`config.mk`:
```
export PLATFORM = asap7
export DESIGN_NAME = bus_src_sel_reg
export DESIGN_NICKNAME = d
export VERILOG_FILES = /design/src/rtl/bus_src_sel_reg_pkg.sv /design/src/rtl/bus_src_sel_reg_sat_counter.sv /design/src/rtl/bus_src_sel_reg.sv
export SDC_FILE = /design/constraint.sdc
export NUM_CORES = 1
export LEC_CHECK = 0
export ABC_AREA = 1
export BUFFER_PORTS_ARGS = -buffer_cell BUFx4_ASAP7_75t_R
export CORE_MARGIN = 1
export CORE_UTILIZATION = 58
export CORNER = WC
export CTS_CLUSTER_DIAMETER = 25
export DETAILED_ROUTE_END_ITERATION = 10
export HOLD_SLACK_MARGIN = 10.0
export PLACE_DENSITY = 0.95
export SKIP_CTS_REPAIR_TIMING = 1
export SLEW_MARGIN = 0
export SYNTH_ARGS = -nofsm -noshare
export SYNTH_HDL_FRONTEND = slang
export SYNTH_HIERARCHICAL = 1
export SYNTH_MINIMUM_KEEP_SIZE = 0
export SYNTH_SLANG_ARGS = --single-unit
```
`constraint.sdc`:
```
# times in ps, capacitances in fF
create_clock -name clk -period 555 [get_ports clk]
set_input_delay 111 -clock clk [delete_from_list [all_inputs] [get_ports clk]]
set_output_delay 111 -clock clk [all_outputs]
set_load 5 [all_outputs]
```
`src/rtl/bus_src_sel_reg_pkg.sv`:
```
// Shared CPU datapath package: B-bus source indices, default width and
// the two-state occupancy enum of the B-bus register.
package bus_src_sel_reg_pkg;

  // Source indices on the B bus. Sources beyond SRC_R are added later.
  localparam int SRC_PC  = 0;
  localparam int SRC_IR  = 1;
  localparam int SRC_MDR = 2;
  localparam int SRC_R   = 3;

  localparam int DEFAULT_DATA_W = 8;

  // IDLE: register empty, FULL: register holds an unconsumed word.
  typedef enum logic {
    ST_IDLE = 1'b0,
    ST_FULL = 1'b1
  } bus_state_e;

endpackage

```
`src/rtl/bus_src_sel_reg_sat_counter.sv`:
```
// Saturating up-counter. It sticks at all-ones rather than wrapping, which
// keeps it usable for debug event counts that may run for a long time.
module bus_src_sel_reg_sat_counter #(
  parameter int W = 16
) (
  input  logic         clk,
  input  logic         rst_n,
  input  logic         inc,
  output logic [W-1:0] cnt
);

  logic [W-1:0] cnt_reg;

  // Count one per inc pulse and hold once every bit is set.
  always_ff @(posedge clk or negedge rst_n) begin
    if (!rst_n) begin
      cnt_reg <= '0;
    end else if (inc && (cnt_reg != '1)) begin
      cnt_reg <= cnt_reg + W'(1);
    end
  end

  assign cnt = cnt_reg;

endmodule

```
`src/rtl/bus_src_sel_reg.sv`:
```
// Registered B-bus source select. It captures one of NUM_SRC source words
// into a single-entry output register with a valid/ready handshake toward the
// ALU B input. It also flags out-of-range selects and counts completed
// transfers for debug.
module bus_src_sel_reg
  import bus_src_sel_reg_pkg::*;
#(
  parameter int                 DATA_W    = DEFAULT_DATA_W,
  parameter int                 NUM_SRC   = 4,
  parameter logic [DATA_W-1:0]  RESET_VAL = '0,
  localparam int                SEL_W     = $clog2(NUM_SRC)
) (
  input  logic                      clk,
  input  logic                      rst_n,
  input  logic [NUM_SRC*DATA_W-1:0] src_data,
  input  logic [SEL_W-1:0]          sel,
  input  logic                      req,
  output logic                      req_ready,
  output logic [DATA_W-1:0]         bus,
  output logic                      bus_valid,
  input  logic                      bus_ready,
  output logic [SEL_W-1:0]          bus_src,
  output logic                      sel_err,
  input  logic                      err_clr,
  output logic [15:0]               xfer_cnt
);

  // One extra bit so NUM_SRC itself is representable when it is a power of
  // two. In that case every select is legal.
  localparam logic [SEL_W:0] NUM_SRC_L = (SEL_W+1)'(NUM_SRC);

  bus_state_e        state_reg, state_next;
  logic [DATA_W-1:0] bus_reg;
  logic [SEL_W-1:0]  bus_src_reg;
  logic              sel_err_reg;

  logic sel_ok;
  logic accept;
  logic illegal;
  logic consume;

  assign bus_valid = (state_reg == ST_FULL);

  // The ready signal passes through. A full register can take a new word in
  // the same cycle its current word is consumed, so the stream has no bubble.
  assign req_ready = !bus_valid || bus_ready;

  assign sel_ok  = ({1'b0, sel} < NUM_SRC_L);
  assign accept  = req && req_ready && sel_ok;
  assign illegal = req && req_ready && !sel_ok;
  assign consume = bus_valid && bus_ready;

  // Occupancy next-state logic: a load always wins over a drain.
  always_comb begin
    state_next = state_reg;
    if (accept) begin
      state_next = ST_FULL;
    end else if (consume) begin
      state_next = ST_IDLE;
    end
  end

  // Occupancy state register.
  always_ff @(posedge clk or negedge rst_n) begin
    if (!rst_n) begin
      state_reg <= ST_IDLE;
    end else begin
      state_reg <= state_next;
    end
  end

  // Capture the selected source word only on accept. A drained or stalled
  // register keeps its last word and index.
  always_ff @(posedge clk or negedge rst_n) begin
    if (!rst_n) begin
      bus_reg     <= RESET_VAL;
      bus_src_reg <= '0;
    end else if (accept) begin
      bus_reg     <= src_data[sel*DATA_W +: DATA_W];
      bus_src_reg <= sel;
    end
  end

  // Sticky illegal-select flag. A new illegal request wins over a clear
  // arriving in the same cycle.
  always_ff @(posedge clk or negedge rst_n) begin
    if (!rst_n) begin
      sel_err_reg <= 1'b0;
    end else if (illegal) begin
      sel_err_reg <= 1'b1;
    end else if (err_clr) begin
      sel_err_reg <= 1'b0;
    end
  end

  assign bus     = bus_reg;
  assign bus_src = bus_src_reg;
  assign sel_err = sel_err_reg;

  bus_src_sel_reg_sat_counter #(
    .W (16)
  ) u_xfer_cnt (
    .clk   (clk),
    .rst_n (rst_n),
    .inc   (consume),
    .cnt   (xfer_cnt)
  );

endmodule

```
-- After elaboration in Yosys (flattened, before gate mapping)
Index checks and enable logic that the tools add are counted.
- register bits: 27
- bits in latches: 0
- bits in writable memories: 0
- memory bits (read-only): 0
- bits of input ports: 39
- output and inout port bits: 29
- word-level logic and storage cells: 15
- memories: 0
- $add $sub $neg: 1
- multiply operators: 0
- div/mod/pow operators: 0
- magnitude comparators: 0
- equality and inequality tests: 1
- shift-type cells: 1
- mux-type cells: 2
- bitwise gates (word level): 0
- reductions and logical operators: 6
- operators by type and width (operator ; count):
    $shiftx A32 B6 Y8 ; 1
    $add A16 B1 Y16 const B ; 1
    $ne A16 B16 Y1 const B ; 1
    $logic_and A1 B1 Y1 ; 3
    $mux W1 ; 2
    $reduce_bool A2 Y1 ; 1
    $logic_not A1 Y1 ; 1
    $logic_or A1 B1 Y1 ; 1

-- Longest topological paths before layout
Gate-level depths: netlist of run 1.
- word-level depth: 4
- gate-level depth with buffers: 7
- mapped depth without buffers: 7

-- Cells and area by module
Netlist of run 1, hierarchy kept.
- by module, submodules not included (module ; times used ; cells an instance ; area an instance (um^2)):
    bus_src_sel_reg_sat_counter ; 1 ; 121 ; 16.519
    bus_src_sel_reg ; 1 ; 113 ; 14.259

-- Worst setup path before layout of run 1
No wires, ideal clock.
- kind: register to register
- from: reg u_xfer_cnt.cnt_reg[1] (netlist: u_xfer_cnt/cnt[1])
- to: reg u_xfer_cnt.cnt_reg[10] (netlist: u_xfer_cnt/cnt[10])
- library setup time: 38.2 ps
- data arrival time: 350.2 ps
- required time: 516.8 ps
- path slack: 166.6 ps
- stages on the path, launching flop included: 7
- path buffers: 0
- clock period less this slack: 388.4 ps
- cells stage by stage: DFFASRHQNx1 > NOR2x2 > NAND2x2 > NOR2x2 > AOI21x1 > INVx4 > OAI21x1
- cells in the longest elaborated chain, start to end: 2
- ends and longest elaborated chain (item ; line ; text):
    start, declared ; bus_src_sel_reg_sat_counter.sv:12 ; logic [W-1:0] cnt_reg;
    start signal, assigned ; bus_src_sel_reg_sat_counter.sv:19 ; cnt_reg <= cnt_reg + W'(1);
    branches (longest 2 deep; another with $add A16 B1 Y16) ; - ;
Parallel ways; which one is timed is not known.
A chain may end at the register's enable or synchronous reset.

-- Worst setup path in the final report of run 1
Same ends and word-level chain as after synthesis.

==> flow_summary.ini, run 1 <==
[sta]
period_minus_slack_ps = 436
finalSetupViolCount = 0
slew_headroom_pct = 53.1
finalHoldViolations = 0
slew_violations = 0
setup_ws_ps = 119
tns_ps = 0
period_share_pct = 78.5
rsz0062_at_grt = no
max_freq_mhz = 2290
finalClockSkew_ps = 10.3
tightest_slew_ps = 150

[power_and_ir_drop]
ir_worst_vdd_mv = 1.46
power.total_mw = 0.189
p_leak_nw = 402
p_per_area_mw_per_mm2 = 4810

[layout]
area_growth_pct = 27.6
drive_gt1_share_pct = 33.9
antenna_cells = 0
largest_register_ff_count = 16
fin_area_um2 = 39.3
n_fill_cell = 245
layout.nets = 362

[floorplan]
initial_utilization_pct = 60.6
core_um2 = 50.8
die_width_um = 9.28
die_y_um = 9.28
num_io_pins = 68
rows = 26
dieArea_um2 = 86.2

[global_route]
track_usage_pct = 8.12
grt_pass1_wl_um = 925
grt_pass1_vias = 2153
grt_overflow = 0
grt_max_degree = 28

[setup_path]
cp-end-kind = register
timing_worst_setup_path_type = reg -> reg
crit_fanout = 8
start_kind = register
cp_data_required_time_ps = 603
cp.arrival_ps = 483

[placement]
io_buffers = 65
gp_congestion = 0.533
placed_area_um2 = 38.9
hpwl_um = 451
pre_cts_ws_ps = 131

[clock_network]
cts.path.max_buffers = 2
clk_latency_ps = 78
cts_buffers = 3
clkTransAtPathRegs_ps = 75
h-tree-depth = 1
cts_sinks = 27
root_buffer = BUFx2
tritoncts = done

[yosys]
syn_inst = 234
ys_types = 24
synth.avg_cell_area_um2 = 0.132
ys_warn_count = 33
syn_area_um2 = 30.8
synth_seq_cells = 27
synth-seq-area-share_pct = 33.3

[drt]
wl_m3_um = 257
vias = 2086
wl_m2_um = 175
drcViolationCount = 0
drt_iter0_drc = 36
antenna_left = 0
vias_per_cell = 5.58
routed.top_layer = M5
dr.pass1.iters = 3
drt-total-wl_um = 531
m4_length_um = 57
wire_per_inst_um = 1.42

[run_status]
status = completed

[min_path]
hold_path.class = in -> async

[flow_run]
max_cap_violations = 0
## layer usage
layer / global-route usage [%] / vias to the layer above
M3: 16.1 / 127
M7: 0 / -
M4: 3.16 / 39
M1: - / 852
M6: 0 / 0
M2: 16.4 / 1068
M5: 4.04 / 0
## cells in the mapped netlist (all sizes together)
cell	number	area, um2
NAND3	4	0.642
NOR3	2	0.321
TIEHI	2	0.0875
NAND2	52	5.13
AND3	3	0.262
NOR2	41	3.94
BUF	7	1.24
XOR2	13	2.08
INV	38	1.87
AOI21	11	1.28
OAI21	25	2.92
AO21	4	0.350
AND2	2	0.175
OA21	2	0.204
TIELO	1	0.0437
DFFASRHQN	27	10.2
## where the power goes
| group | leakage [nW] | switching [mW] | total [mW] | internal, mW |
|---|---|---|---|---|
| clock network | 7.07 | 0.0136 | 0.0239 | 0.0103 |
| logic | 332 | 0.0560 | 0.100 | 0.0438 |
| registers | 63.8 | 0.0128 | 0.0648 | 0.0519 |
## area by class of cell
class,count,area (um2),share of cell area (%)
Multi-Input combinational cell,159,17.3,44.1
Inverter,38,1.87,4.75
Tap cell,52,1.52,3.86
Timing Repair Buffer,66,6.71,17.1
Clock buffer,4,0.423,1.08
Tie cell,28,1.22,3.12
Sequential cell,27,10.2,26.1
## worst paths after layout
path	cells past startpoint	from	slack, ps	end
min in group clk	2	req	57	bus_valid
worst min register to register	1	u_xfer_cnt/cnt[15]	87	u_xfer_cnt/cnt[15]
worst max register to register	6	u_xfer_cnt/cnt[1]	119	u_xfer_cnt/cnt[10]
worst max-delay path	6	u_xfer_cnt/cnt[1]	119	u_xfer_cnt/cnt[10]
worst min-delay path	1	rst_n	34	bus[1]
max in group asynchronous	1	rst_n	483	u_xfer_cnt/cnt[7]
## cell families (layout without fill, tap and decap cells)
logic type	count (synthesis)	after routing	synth area share, %
AOI/OAI and AO/OA	42	42	15.4
xor gates and xnor gates	13	13	6.77
buffers and inverters	45	108	10.1
DFF	27	27	33.3
other	3	28	0.426
and+or+nand+nor	104	104	34.0
## per-stage QoR
| step | hold slack [ps] | cells | util, % |
|---|---|---|---|
| 6_report | 33.7 | 374 | 77.3 |
| 5_1_grt | 34.1 | 374 | 77.3 |
| 4_1_cts | 34.4 | 374 | 77.3 |
| 3_5_place_dp | 89.4 | 370 | 76.5 |
| 3_3_place_gp | 89.1 | 370 | 76.5 |
| 2_1_floorplan | 82.8 | 259 | - |
## critical path: stages, from the launching register on
cell	delay [ps]
DFFASRHQNx1	134
NOR2x2	47
NAND2x2	40
NOR2x2	32
AOI21x1	78
INVx4	44
OAI21x1	27
## cell usage in the layout, fill, tap and decap left out
| cell | count |
|---|---|
| NOR2x2 | 6 |
| NAND2x2 | 10 |
| OA21x2 | 2 |
| XOR2x2 | 13 |
| NAND3x1 | 4 |
| NOR3x1 | 2 |
| AO21x1 | 4 |
| AND2x2 | 2 |
| NAND2x1 | 42 |
| TIEHIx1 | 27 |
| AOI21x1 | 11 |
| BUFx10 | 1 |
| INVx4 | 1 |
| TIELOx1 | 1 |
| INVx1 | 32 |
| NOR2x1 | 35 |
| BUFx4 | 65 |
| INVx2 | 4 |
| INVx8 | 1 |
| DFFASRHQNx1 | 27 |
| AND3x1 | 3 |
| OAI21x1 | 25 |
| BUFx2 | 4 |
Note: power is estimated with default switching activity, not from simulation.
==> run 2: changes to the inputs <==
--- a/config.mk
+++ b/config.mk
@@ -5,15 +5,15 @@
 export SDC_FILE = /design/constraint.sdc
 export NUM_CORES = 1
 export LEC_CHECK = 0
-export ABC_AREA = 1
+export ABC_AREA = 0
 export BUFFER_PORTS_ARGS = -buffer_cell BUFx4_ASAP7_75t_R
 export CORE_MARGIN = 1
-export CORE_UTILIZATION = 58
+export CORE_UTILIZATION = 45
 export CORNER = WC
 export CTS_CLUSTER_DIAMETER = 25
 export DETAILED_ROUTE_END_ITERATION = 10
 export HOLD_SLACK_MARGIN = 10.0
-export PLACE_DENSITY = 0.95
+export PLACE_DENSITY = 0.89
 export SKIP_CTS_REPAIR_TIMING = 1
 export SLEW_MARGIN = 0
 export SYNTH_ARGS = -nofsm -noshare
==> constraint.sdc (replaced) <==
# times in ps, capacitances in fF
create_clock -name clk -period 387 [get_ports clk]
set_input_delay 77.4 -clock clk [delete_from_list [all_inputs] [get_ports clk]]
set_output_delay 77.4 -clock clk [all_outputs]
set_load 5 [all_outputs]
==> flow_summary.ini, run 2 <==
[floorplan]
dieArea_um2 = 82.1
die_width_um = 9.06
num_io_pins = 68
die_y_um = 9.06
core_um2 = 47.4
rows = 25
initial_utilization_pct = 47.4

[layout]
largest_register_ff_count = 16
final_cell_mix = BUFx4 (61), DFFASRHQNx1 (27), TIEHIx1 (27)
layout.nets = 307
stdcell_count = 317
final_common_cell = BUFx4
drive_gt1_share_pct = 49.4
antenna_cells = 0
area_growth_pct = 47.7

[placement]
hpwl_um = 393
pre_cts_ws_ps = 9.70
post-place-cells = 311
io_buffers = 65
gp_congestion = 0.525

[sta]
finalClockSkew_ps = 7.78
finalHoldViolations = 0
finalSetupViolCount = 0
max_freq_mhz = 2630
slew_headroom_pct = 69.1
tightest_slew_ps = 98.9
period_share_pct = 98.2
setup_ws_ps = 6.83
rsz0062_at_grt = yes
slew_violations = 0
period_minus_slack_ps = 380

[setup_path]
cp_data_required_time_ps = 310
r2r_cells = 6
timing_worst_setup_path_type = reg -> out
r2r_setup_slack_ps = 7
reg2reg_to = u_xfer_cnt/cnt[5]
crit_fanout = 2
start_kind = register
cp.arrival_ps = 303
r2r_start = bus_valid
cp-end-kind = output pin

[yosys]
syn_area_um2 = 22.5
yosysMostFrequentCell = INVx1
async_flop_share_pct = 100
synth.avg_cell_area_um2 = 0.141
syn_inst = 159
yosys-top-cells-area = DFFASRHQNx1 (46%), INVx1 (5.6%), AO221x1 (5.2%)
ys_types = 24
synth_seq_cells = 27
synth-seq-area-share_pct = 45.6
ys.flop_type = DFFASRHQNx1
ys_warn_count = 33
yosysTopAreaCellShare_pct = 45.6
ys_top_cells_by_count = INVx1 (29), DFFASRHQNx1 (27), AO21x1 (11)
synth_top_cell_by_area = DFFASRHQNx1

[drt]
dr.pass1.iters = 4
vias_per_cell = 5.63
drcViolationCount = 0
wire_per_inst_um = 1.44
antenna_left = 0
drt_iter0_drc = 49
drt-total-wl_um = 456
vias = 1784

[power_and_ir_drop]
combPwrFrac_pct = 50.0
ir_worst_vdd_mv = 1.77
p_per_area_mw_per_mm2 = 6470
p_sw_mw = 0.0776
power.total_mw = 0.215
switching_share_pct = 36.2
clock_power_share_pct = 15.7
p_leak_nw = 376
p_int_mw = 0.137
seq_power_share_pct = 34.3

[flow_run]
max_cap_violations = 0

[min_path]
hold_path.class = in -> async

[global_route]
grt_pass1_wl_um = 744
grt_pass1_vias = 1720
grt_overflow = 0
grt_max_degree = 28
track_usage_pct = 7.13

[clock_network]
cts_buffers = 3
cts_sinks = 27
tritoncts = done
clkTransAtPathRegs_ps = 69
cts.path.max_buffers = 2
root_buffer = BUFx2
h-tree-depth = 1
clk_latency_ps = 75

[run_status]
status = completed
==> run 2: changes by cell type after synthesis, moves of 10 or more <==
cell     delta
NOR2x1     -32
AOI21x1    -10
XOR2x2     -13
OAI21x1    -21
NAND2x2    -10
NAND2x1    -39
==> run 2: cell type report <==
| type | count | area, um2 |
|---|---|---|
| clock buffers | 4 | 0.423 |
| flip-flops and latches | 27 | 10.2 |
| well taps | 50 | 1.46 |
| tie cells | 28 | 1.22 |
| multi-input cells | 93 | 10.2 |
| inverters | 30 | 1.39 |
| fillers | 240 | 14.2 |
| repair buffers | 85 | 8.21 |
==> run 2: metal layers <==
layer / GRT usage (%) / wire (um) / up-vias
M7: 0 / 0 / -
M6: 0 / 0 / 0
M3: 14.1 / 220 / 119
M4: 5.58 / 72 / 23
M5: 2.22 / 16 / 0
M2: 13.1 / 146 / 929
M1: - / - / 713
==> run 2: logic make-up (layout without fill, tap and decap cells) <==
kind of cell | after synthesis | after routing | share of synthesized area (%)
xor gates and xnor gates | 9 | 9 | 6.69
DFF | 27 | 27 | 45.6
AOI/OAI and AO/OA | 38 | 38 | 19.0
and+or+nand+nor | 46 | 46 | 19.5
buffers and inverters | 36 | 119 | 8.57
other | 3 | 28 | 0.584
==> run 2: power groups by stage <==
stage / Clock [mW] / Sequential (mW) / Combinational [mW]
floorplan: 0 / 0.0786 / 0.0598
global placement: 0 / 0.0750 / 0.106
detailed placement: 0 / 0.0755 / 0.107
CTS: 0.0338 / 0.0738 / 0.107
global route: 0.0358 / 0.0745 / 0.111
finish: 0.0337 / 0.0737 / 0.107
==> run 2: through the flow <==
step	TNS, ps	cell area [um2]	util, %	hold slack [ps]
after floorplan	-114	23.6	-	49.2
after global placement	0	32.5	68.5	102
after detailed placement	0	32.5	68.5	103
after CTS	-17.5	32.9	69.4	3.74
after global routing	-9.76	33.2	70.0	22.3
final	0	33.2	70.0	25.1
==> run 2: how the worst max path moves through the flow <==
stage	from	end	slack, ps
2_1_floorplan	bus_valid	u_xfer_cnt/cnt[5]	-24
3_3_place_gp	bus_valid	u_xfer_cnt/cnt[10]	12
3_5_place_dp	bus_valid	u_xfer_cnt/cnt[10]	10
4_1_cts	bus_valid	req_ready	-17
5_1_grt	bus_valid	req_ready	-5
6_report	bus_valid	req_ready	7
==> run 2: critical path, cell delays in order (launching register included) <==
cell and delay (ps):
DFFASRHQNx1 114, BUFx3 39, OR2x2 40, BUFx6f 32
==> run 3: changes to the inputs <==
--- a/config.mk
+++ b/config.mk
@@ -5,7 +5,6 @@
 export SDC_FILE = /design/constraint.sdc
 export NUM_CORES = 1
 export LEC_CHECK = 0
-export ABC_AREA = 0
 export BUFFER_PORTS_ARGS = -buffer_cell BUFx4_ASAP7_75t_R
 export CORE_MARGIN = 1
 export CORE_UTILIZATION = 45
==> constraint.sdc (replaced) <==
# times in ps, capacitances in fF
create_clock -name clk -period 387 [get_ports clk]
set_input_delay 116.1 -clock clk [delete_from_list [all_inputs] [get_ports clk]]
set_output_delay 116.1 -clock clk [all_outputs]
set_load 5 [all_outputs]
==> flow_summary.ini, run 3 (same netlist as run 2, synthesis figures left out) <==
[run_status]
status = finished with violations
failed_checks = setup timing

[clock_network]
cts_buffers = 3
clkTransAtPathRegs_ps = 69
cts.path.max_buffers = 2
tritoncts = done
clk_latency_ps = 75
root_buffer = BUFx2
h-tree-depth = 1
cts_sinks = 27

[sta]
tightest_slew_ps = 96.5
finalHoldViolations = 0
rsz0062_at_grt = yes
max_freq_mhz = 2470
finalClockSkew_ps = 9.47
period_minus_slack_ps = 405
setup_ws_ps = -18.0
finalSetupViolCount = 12
period_share_pct = 105
slew_headroom_pct = 69.9
slew_violations = 0

[power_and_ir_drop]
ir_worst_vdd_mv = 1.66
combPwrFrac_pct = 57.3
p_per_area_mw_per_mm2 = 6530
p_int_mw = 0.149
power.total_mw = 0.234
switching_share_pct = 36.5
clock_power_share_pct = 11.2
seq_power_share_pct = 31.5
p_sw_mw = 0.0855
p_leak_nw = 454

[drt]
vias_per_cell = 5.47
drt_iter0_drc = 48
dr.pass1.iters = 3
vias = 1876
antenna_left = 0
drcViolationCount = 0
wire_per_inst_um = 1.42
drt-total-wl_um = 488

[setup_path]
slowest_delay_ps = 109
r2r_setup_slack_ps = -18
timing_worst_setup_path_type = reg -> reg
cp_num_buf_inv = 1
cp_top_family = simple AND/OR/NAND/NOR gates
r2r_start = u_xfer_cnt/cnt[6]
cp-end-kind = register
cp_common_cell = OR4x1
crit_cells = 5
crit_fanout = 7
reg2reg_to = u_xfer_cnt/cnt[10]
r2r_cells = 5
cp_data_required_time_ps = 433
cp.arrival_ps = 451
start_kind = register
crit_path_top_delay_cell = DFFASRHQNx1
path_cells = BUFx2 > OR4x1 > OR3x2 > OR4x1 > XNOR2x1

[layout]
area_growth_pct = 59.8
final_common_cell = BUFx4
final_cell_mix = BUFx4 (52), BUFx2 (35), DFFASRHQNx1 (27), TIEHIx1 (27), BUFx3 (15)
n_fill_cell = 223
stdcell_count = 343
multi_input_area_um2 = 10.2
drive_gt1_share_pct = 58.0
fin_util_pct = 75.7
layout.nets = 333
antenna_cells = 0
largest_register_ff_count = 16
seq_area_um2 = 10.2

[floorplan]
num_io_pins = 68
die_y_um = 9.06
core_um2 = 47.4
die_width_um = 9.06
initial_utilization_pct = 47.4
dieArea_um2 = 82.1
rows = 25

[placement]
hpwl_um = 389
io_buffers = 65
post-place-cells = 315
gp_congestion = 0.531

[global_route]
grt_max_degree = 28
grt_overflow = 0
track_usage_pct = 7.39
grt_pass1_vias = 1786
grt_pass1_wl_um = 770

[flow_run]
max_cap_violations = 0

[min_path]
hold_path.class = in -> async
[run 3: cell count changes in the layout (fill, tap and decap cells not counted), sizes merged]
cell,delta
BUF,+26
[run 3: area by class of cell]
| cell class | instances | area share [%] |
|---|---|---|
| inverter | 30 | 4.63 |
| clock buffer | 4 | 0.813 |
| tap | 50 | 4.06 |
| timing repair buffer | 111 | 30.0 |
| tie | 28 | 3.41 |
| multi-input combinational | 93 | 28.5 |
| sequential | 27 | 28.5 |
[run 3: metrics by stage]
stage          hold slack [ps]  setup WS [ps]  cell area [um2]  TNS, ps
2_1_floorplan             82.8          -24.4             23.6     -114
3_3_place_gp              86.4          -9.55             32.7    -19.7
3_5_place_dp              87.3          -10.1             32.7    -23.3
4_1_cts                   42.9          -48.7             33.0     -285
5_1_grt                   38.3          -25.4             35.9     -268
6_report                  41.0          -18.0             35.9    -91.3
[run 3: worst max path at each step]
stage,start,endpoint
2_1_floorplan,bus_valid,u_xfer_cnt/cnt[5]
3_3_place_gp,bus_ready,u_xfer_cnt/cnt[10]
3_5_place_dp,bus_ready,u_xfer_cnt/cnt[10]
4_1_cts,bus_valid,req_ready
5_1_grt,bus_valid,req_ready
6_report,u_xfer_cnt/cnt[6],u_xfer_cnt/cnt[10]
[run 3: power by group through the flow]
| stage | clock (mW) | sequential [mW] | combinational (mW) |
|---|---|---|---|
| 6_report | 0.0264 | 0.0738 | 0.134 |
| 5_1_grt | 0.0285 | 0.0745 | 0.140 |
| 4_1_cts | 0.0265 | 0.0738 | 0.108 |
| 3_5_place_dp | 0 | 0.0755 | 0.107 |
| 3_3_place_gp | 0 | 0.0750 | 0.106 |
| 2_1_floorplan | 0 | 0.0786 | 0.0598 |
[run 3: metal layers]
| layer | up-vias | wire length (um) | global-route usage, % |
|---|---|---|---|
| M6 | 0 | 0 | 0 |
| M1 | 766 | - | - |
| M7 | - | 0 | 0 |
| M2 | 976 | 146 | 13.3 |
| M4 | 25 | 74 | 5.95 |
| M3 | 109 | 252 | 14.9 |
| M5 | 0 | 13 | 2.06 |
[run 3: worst register-to-register path, stage by stage, from the launching register on]
cell and delay, ps:
DFFASRHQNx1 109, BUFx2 38, OR4x1 63, OR3x2 74
OR4x1 70, XNOR2x1 22
